File: src/rtl/pooled_spike_pkg.sv
// Shared constants and types for the pooled delta spike encoder.
package pooled_spike_pkg;

  localparam int GRID_W = 26;
  localparam int GRID_H = 8;
  localparam int N_PIX  = GRID_W * GRID_H;
  localparam int ADDR_W = 8;

  localparam logic [ADDR_W-1:0] EOF_ADDR = 8'd255;
  localparam logic [ADDR_W-1:0] LAST_PIX = 8'(N_PIX - 1);

  typedef struct packed {
    logic [ADDR_W-1:0] addr;
    logic              pol;
  } spike_evt_t;

  typedef enum logic {
    PRIME = 1'b0,
    RUN   = 1'b1
  } enc_state_t;

endpackage

File: src/rtl/spike_event_fifo.sv
// First-word-fall-through event FIFO with two ordered write slots per cycle.
// Slot 0 is written ahead of slot 1; a full FIFO accepts writes when a pop frees room.
module spike_event_fifo
  import pooled_spike_pkg::*;
#(
  parameter int DEPTH = 16
) (
  input  logic       clk,
  input  logic       rst_n,
  input  logic       push0,
  input  spike_evt_t din0,
  input  logic       push1,
  input  spike_evt_t din1,
  input  logic       rd_en,
  output logic       acc0,
  output logic       acc1,
  output spike_evt_t dout,
  output logic       empty
);

  localparam int AW = $clog2(DEPTH);

  spike_evt_t      mem [DEPTH];
  logic [AW:0]     wr_ptr;
  logic [AW:0]     rd_ptr;
  logic [AW:0]     count;
  logic [AW+1:0]   room;
  logic [AW-1:0]   wr_idx1;
  logic            pop;

  assign count   = wr_ptr - rd_ptr;
  assign empty   = (count == '0);
  assign pop     = rd_en && !empty;
  // Room counts the entry being popped this same cycle.
  assign room    = (AW+2)'(DEPTH) - {1'b0, count} + (AW+2)'(pop);
  assign acc0    = push0 && (room != '0);
  assign acc1    = push1 && (room >= (acc0 ? (AW+2)'(2) : (AW+2)'(1)));
  assign wr_idx1 = wr_ptr[AW-1:0] + AW'(acc0);
  assign dout    = empty ? '0 : mem[rd_ptr[AW-1:0]];

  always_ff @(posedge clk) begin
    if (acc0) mem[wr_ptr[AW-1:0]] <= din0;
    if (acc1) mem[wr_idx1]        <= din1;
  end

  always_ff @(posedge clk or negedge rst_n) begin
    if (!rst_n) begin
      wr_ptr <= '0;
      rd_ptr <= '0;
    end else begin
      wr_ptr <= wr_ptr + (AW+1)'(acc0) + (AW+1)'(acc1);
      if (pop) rd_ptr <= rd_ptr + (AW+1)'(1);
    end
  end

endmodule

File: src/rtl/pooled_delta_spike_encoder.sv
// Temporal-contrast encoder: compares each pooled pixel with a stored reference and emits ON/OFF events.
// Build option SPIKE_EOF_MARKER_EN appends an end-of-frame marker (addr 255) after every RUN frame.
module pooled_delta_spike_encoder
  import pooled_spike_pkg::*;
#(
  parameter int THRESH     = 16,
  parameter int FIFO_DEPTH = 16
) (
  input  logic       clk,
  input  logic       rst_n,
  input  logic [7:0] pix_in,
  input  logic       pix_valid,
  input  logic       frame_start,
  output logic [7:0] spike_addr,
  output logic       spike_pol,
  output logic       spike_valid,
  input  logic       spike_ready,
  output logic       overflow,
  output logic       frame_err,
  output logic       state_dbg
);

  // Handshake: an event transfers on a rising clk edge where spike_valid && spike_ready;
  // while spike_valid && !spike_ready, spike_addr/spike_pol hold their value.

  enc_state_t        state;
  logic [7:0]        pix_cnt;
  logic [7:0]        cur_idx;
  logic [7:0]        ref_mem [N_PIX];
  logic [7:0]        ref_rd;
  logic signed [8:0] diff;
  logic              is_on;
  logic              is_off;

  logic              st_valid;
  logic              st_prime;
  logic              st_evt;
  logic              st_pol;
  logic [7:0]        st_addr;
  logic [7:0]        st_pix;

  logic              ref_we;
  logic              push0;
  logic              acc0;
  logic              acc1;
  logic              fifo_empty;
  spike_evt_t        din0;
  spike_evt_t        din1;
  spike_evt_t        fifo_dout;

  assign cur_idx = frame_start ? 8'd0 : pix_cnt;

  // Forward the pending reference write so a restarted frame never reads a stale entry.
  assign ref_rd = (ref_we && (st_addr == cur_idx)) ? st_pix : ref_mem[cur_idx];
  assign diff   = $signed({1'b0, pix_in}) - $signed({1'b0, ref_rd});
  assign is_on  = (diff >= $signed(9'(THRESH)));
  assign is_off = (diff <= -$signed(9'(THRESH)));

  // Dropped events leave the reference alone so the pixel fires again next frame.
  assign ref_we = st_valid && (st_prime || acc1);

  always_ff @(posedge clk) begin
    if (ref_we) ref_mem[st_addr] <= st_pix;
  end

  always_ff @(posedge clk or negedge rst_n) begin
    if (!rst_n) begin
      state     <= PRIME;
      pix_cnt   <= '0;
      st_valid  <= 1'b0;
      st_prime  <= 1'b0;
      st_evt    <= 1'b0;
      st_pol    <= 1'b0;
      st_addr   <= '0;
      st_pix    <= '0;
      overflow  <= 1'b0;
      frame_err <= 1'b0;
    end else begin
      st_valid <= pix_valid;
      st_prime <= (state == PRIME);
      st_evt   <= pix_valid && (state == RUN) && (is_on || is_off);
      st_pol   <= is_on;
      st_addr  <= cur_idx;
      st_pix   <= pix_in;

      if (frame_start && (pix_cnt != 8'd0)) frame_err <= 1'b1;

      if (pix_valid) begin
        pix_cnt <= (cur_idx == LAST_PIX) ? 8'd0 : cur_idx + 8'd1;
        if ((state == PRIME) && (cur_idx == LAST_PIX)) state <= RUN;
      end else if (frame_start) begin
        pix_cnt <= 8'd0;
      end

      if ((push0 && !acc0) || (st_evt && !acc1)) overflow <= 1'b1;
    end
  end

`ifdef SPIKE_EOF_MARKER_EN
  logic eof_pend;

  // Marker follows the event slot of the last pixel of a RUN frame by one cycle.
  always_ff @(posedge clk or negedge rst_n) begin
    if (!rst_n) eof_pend <= 1'b0;
    else        eof_pend <= st_valid && !st_prime && (st_addr == LAST_PIX);
  end

  assign push0 = eof_pend;
  assign din0  = '{addr: EOF_ADDR, pol: 1'b0};
`else
  assign push0 = 1'b0;
  assign din0  = '0;
`endif

  assign din1 = '{addr: st_addr, pol: st_pol};

  spike_event_fifo #(
    .DEPTH(FIFO_DEPTH)
  ) u_fifo (
    .clk   (clk),
    .rst_n (rst_n),
    .push0 (push0),
    .din0  (din0),
    .push1 (st_evt),
    .din1  (din1),
    .rd_en (spike_ready),
    .acc0  (acc0),
    .acc1  (acc1),
    .dout  (fifo_dout),
    .empty (fifo_empty)
  );

  assign spike_valid = !fifo_empty;
  assign spike_addr  = fifo_dout.addr;
  assign spike_pol   = fifo_dout.pol;
  assign state_dbg   = state;

endmodule

File: config.mk
export PLATFORM = asap7
export DESIGN_NAME = pooled_delta_spike_encoder
export DESIGN_NICKNAME = d
export VERILOG_FILES = /design/src/rtl/pooled_spike_pkg.sv /design/src/rtl/spike_event_fifo.sv /design/src/rtl/pooled_delta_spike_encoder.sv
export SDC_FILE = /design/constraint.sdc
export NUM_CORES = 2
export LEC_CHECK = 0
export ABC_AREA = 1
export ABC_CLOCK_PERIOD_IN_PS = 1428
export BUFFER_PORTS_ARGS = -buffer_cell BUFx2_ASAP7_75t_R
export CAP_MARGIN = 5
export CELL_PAD_IN_SITES_DETAIL_PLACEMENT = 1
export CELL_PAD_IN_SITES_GLOBAL_PLACEMENT = 1
export CORE_MARGIN = 1.5
export CORE_UTILIZATION = 57
export CORNER = BC
export CTS_BUF_LIST = BUFx2_ASAP7_75t_R BUFx4_ASAP7_75t_R BUFx8_ASAP7_75t_R
export CTS_CLUSTER_DIAMETER = 30
export DETAILED_ROUTE_END_ITERATION = 8
export GPL_TIMING_DRIVEN = 0
export PLACE_DENSITY_LB_ADDON = 0.1
export RECOVER_POWER = 50
export SETUP_SLACK_MARGIN = 15.0
export SYNTH_ARGS = -nofsm -noshare
export SYNTH_HDL_FRONTEND = slang
export SYNTH_HIERARCHICAL = 1
export SYNTH_MINIMUM_KEEP_SIZE = 0
export SYNTH_SLANG_ARGS = --single-unit
File: constraint.sdc
# times in ps, capacitances in fF
create_clock -name clk -period 1428 [get_ports clk]
set_input_delay 285.6 -clock clk [delete_from_list [all_inputs] [get_ports clk]]
set_output_delay 285.6 -clock clk [all_outputs]
set_load 0.5 [all_outputs]
==> impl_metrics.py <==
metrics = {
    "route": {
        "drcViolationCount": 0,
        "drtPass1Iterations": 6,
        "drt_wl_total_mm": 66.3,
        "viasPerCell": 9.97,
        "route.m4.wl_mm": 14.6,
        "vias": 121000,
        "drt_iter0_drc": 2768,
        "wl_per_cell_microns": 5.46,
        "wl_m2_mm": 17.0,
        "wl_m3_mm": 28.3,
        "final_antenna_net_count": 0,
    },
    "floorplan": {
        "die_width_microns": 52.6,
        "coreArea_sq_um": 2450,
        "io_pins": 26,
        "die_area_sq_um": 2770,
        "placementRows": 183,
        "die_h_microns": 52.6,
        "initial_core_util_pct": 57.3,
    },
    "timing": {
        "fin_crit_sh_pct": 60.1,
        "worst_pin_slew_ps": 225,
        "timing.slew.headroom_pct": 29.8,
        "tns_ps": 0,
        "skew_ps": 11.7,
        "rsz0062_at_grt": "no",
        "finalHoldViolations": 0,
        "fmaxAchievable_ghz": 1.16,
        "report.final.slew_viol_count": 0,
        "fin_crit_ps": 859,
        "setup_viol": 0,
    },
    "final_layout": {
        "fill_cells": 18000,
        "antenna_cells": 0,
        "final_area_sq_um": 1480,
        "stdcell_count": 12100,
        "fin_nets": 11500,
        "drive_gt1_share_pct": 25.7,
        "fin_util_pct": 60.3,
        "area_growth_pct": 5.28,
    },
    "global_routing": {
        "grt_start_max_net_pins": 42,
        "grt_pass1_wl_mm": 83.9,
        "overflow": 0,
        "grt_usage_pct": 27.4,
        "grt_pass1_vias": 98900,
    },
    "clock_tree": {
        "clock_latency_ps": 102,
        "clkSinkCount": 1849,
        "clockBufferDepth": 3,
        "cts-root-buf": "BUFx8",
        "cts_tree": "done",
        "hold_buffers": 0,
        "postCtsSetupBuffers": 0,
        "clkTransAtPathRegs_ps": 12,
        "htree_levels": 4,
        "cts_made_buffers": 213,
        "cts_resized": 0,
    },
    "worst_setup_path": {
        "r2r_cells": 29,
        "critPathKind": "in2reg",
        "path_cells": "BUFx2 -> INVx1 -> NAND2x1 -> BUFx2 -> BUFx2 -> BUFx2 -> BUFx2 -> BUFx2 -> AOI21x1 -> AO21x1 -> AO21x1 -> NAND2x1 -> AO21x1 -> AO21x1 -> AO21x1 -> OAI22x1 -> FAx1 -> AOI21x1 -> NAND3x1 -> OAI21x1 -> AOI21x1",
        "crit_slowest_cell": "FAx1",
        "crit_path_max_fanout": 10,
        "crit_top_cell": "BUFx2",
        "regToRegStartpoint": "u_fifo/wr_ptr[1]",
        "cp_data_required_time_ps": 1507,
        "cp.arrival_ps": 938,
        "start_kind": "primary input",
        "rrSetupSlack_ps": 678,
        "worstSetupEndpointType": "register",
        "reg2reg_to": "st_evt",
        "crit_path_max_incr_delay_ps": 58,
    },
    "worst_hold_path": {
        "hold_class": "reg2reg",
        "holdCritStartpoint": "state_dbg",
        "holdPathEnd": "st_prime",
        "worstHoldPathCells": 0,
    },
    "synth": {
        "ys_seq_elements": 1849,
        "synthArstFlopShare_pct": 2.22,
        "seq_area_frac_synth_pct": 38.6,
        "synth_area_sq_um": 1400,
        "syn_inst": 11200,
        "synthFlopType": "DFFHQNx1",
        "synth_warnings": 33,
        "syn_area_per_cell_sq_um": 0.125,
        "synthDistinctLibCells": 47,
    },
    "placement": {
        "numPortBuffers": 24,
        "dpl-instance-area_sq_um": 1420,
        "place_inst": 11700,
        "place.gp.congestion": 0.745,
        "dp_hpwl_mm": 45.3,
    },
    "job": {
        "cap_violations": 0,
    },
    "power": {
        "p_leak_nw": 1010,
        "power_per_cell_area_nw_per_um2": 3840,
        "peakVddDrop_mv": 1.83,
    },
    "status": {
        "status": "complete, no violations",
    },
}
cell usage after synthesis, drive strengths merged, types with 3 or more instances:
cell | count | area, sq um
XNOR2 | 6 | 0.977
NOR3 | 100 | 16.0
AOI21 | 617 | 72.0
OR5 | 3 | 0.350
AOI22 | 15 | 2.19
INV | 755 | 33.2
BUF | 919 | 69.3
AOI211 | 4 | 0.700
OA211 | 111 | 12.9
NAND3 | 139 | 22.8
OAI22 | 6 | 0.875
AO21 | 1060 | 92.7
AND2 | 59 | 5.16
DFFASRHQN | 41 | 15.5
NOR2 | 1040 | 91.3
AOI221 | 3 | 0.612
OAI21 | 653 | 76.2
FA | 3 | 0.612
OA22 | 6 | 0.875
AO221 | 35 | 5.10
XOR2 | 32 | 5.16
AND3 | 72 | 6.30
NAND2 | 2228 | 195
DFFHQN | 1808 | 527
OA21 | 1436 | 147
OR4 | 37 | 3.78
layer usage:
layer / part of all wire [%] / GRT usage (%)
M2: 26 / 50.4
M3: 43 / 50.4
M4: 22 / 21.5
M5: 8.7 / 14.0
M6: 0.86 / 0.331
M7: 0.059 / 0.0950
layout by cell type (no fill, tap or decap), drive strengths merged, types with 41 or more instances in the layout:
master / n
AND3: 72
OA21: 1436
NAND3: 139
INV: 789
AO21: 1060
AND2: 59
OA211: 111
AOI21: 617
NOR2: 1040
NOR3: 100
OAI21: 653
DFFHQN: 1808
BUF: 1302
NAND2: 2228
TIEHI: 41
DFFASRHQN: 41
sequential cells by signal, indices dropped and copies added, names as in the netlist:
register,cells
ref_mem,1664
u_fifo/mem,144
pix_cnt,8
st_addr,8
st_pix,8
u_fifo/rd_ptr,5
u_fifo/wr_ptr,5
frame_err,1
overflow,1
st_evt,1
st_pol,1
st_prime,1
st_valid,1
state_dbg,1
metrics by stage:
stage,power (mW),hold slack (ps),setup WS [ps]
after floorplan,3.54,33.4,698
after global placement,3.90,34.9,540
after detailed placement,3.93,35.4,537
after CTS,5.57,35.7,640
after global routing,5.70,36.2,582
final,5.68,35.5,569
power by group:
part | leakage (nW) | internal [mW] | switching (mW) | total (mW)
Combinational | 711 | 0.580 | 1.17 | 1.75
Clock | 48.0 | 0.964 | 0.778 | 1.74
Sequential | 253 | 2.13 | 0.0495 | 2.18
worst max-delay path by stage:
stage	start	to	slack (ps)	cells after the start
after floorplan	spike_ready	st_evt	698	25
after global placement	frame_start	st_evt	540	22
after detailed placement	frame_start	st_evt	537	22
after CTS	frame_start	st_evt	640	22
after global routing	frame_start	st_evt	582	22
final	frame_start	st_evt	569	21
worst max-delay path, delay by kind of cell:
kind | cells | cell delay [ps]
AND/OR/NAND/NOR | 3 | 60
adder cells (fa/ha/maj) | 1 | 58
buffers and inverters | 7 | 304
AO/OA/AOI/OAI | 10 | 170
final cells by class:
| type | instances | area [sq um] | area share (%) |
|---|---|---|---|
| Clock inverter | 36 | 3.09 | 0.209 |
| Multi-Input combinational cell | 7675 | 759 | 51.3 |
| Inverter | 755 | 33.1 | 2.24 |
| Tie cell | 52 | 2.27 | 0.154 |
| Sequential cell | 1849 | 543 | 36.7 |
| Buffer | 919 | 69.1 | 4.67 |
| Clock buffer | 359 | 54.8 | 3.71 |
| Tap cell | 458 | 13.4 | 0.903 |
| Timing Repair Buffer | 24 | 1.75 | 0.118 |
kinds of logic (layout without fill, tap and decap cells):
logic type | after synthesis | count (layout) | share of synthesized area, %
other | 3 | 52 | 0.00934
xor gates and xnor gates | 38 | 38 | 0.437
and+or+nand+nor | 3684 | 3684 | 24.3
AOI/OAI and AO/OA | 3950 | 3950 | 29.3
buffers and inverters | 1674 | 2093 | 7.30
DFF | 1849 | 1849 | 38.6
adders and majority gates | 3 | 3 | 0.0436
Power figures use the tool's default switching activity.
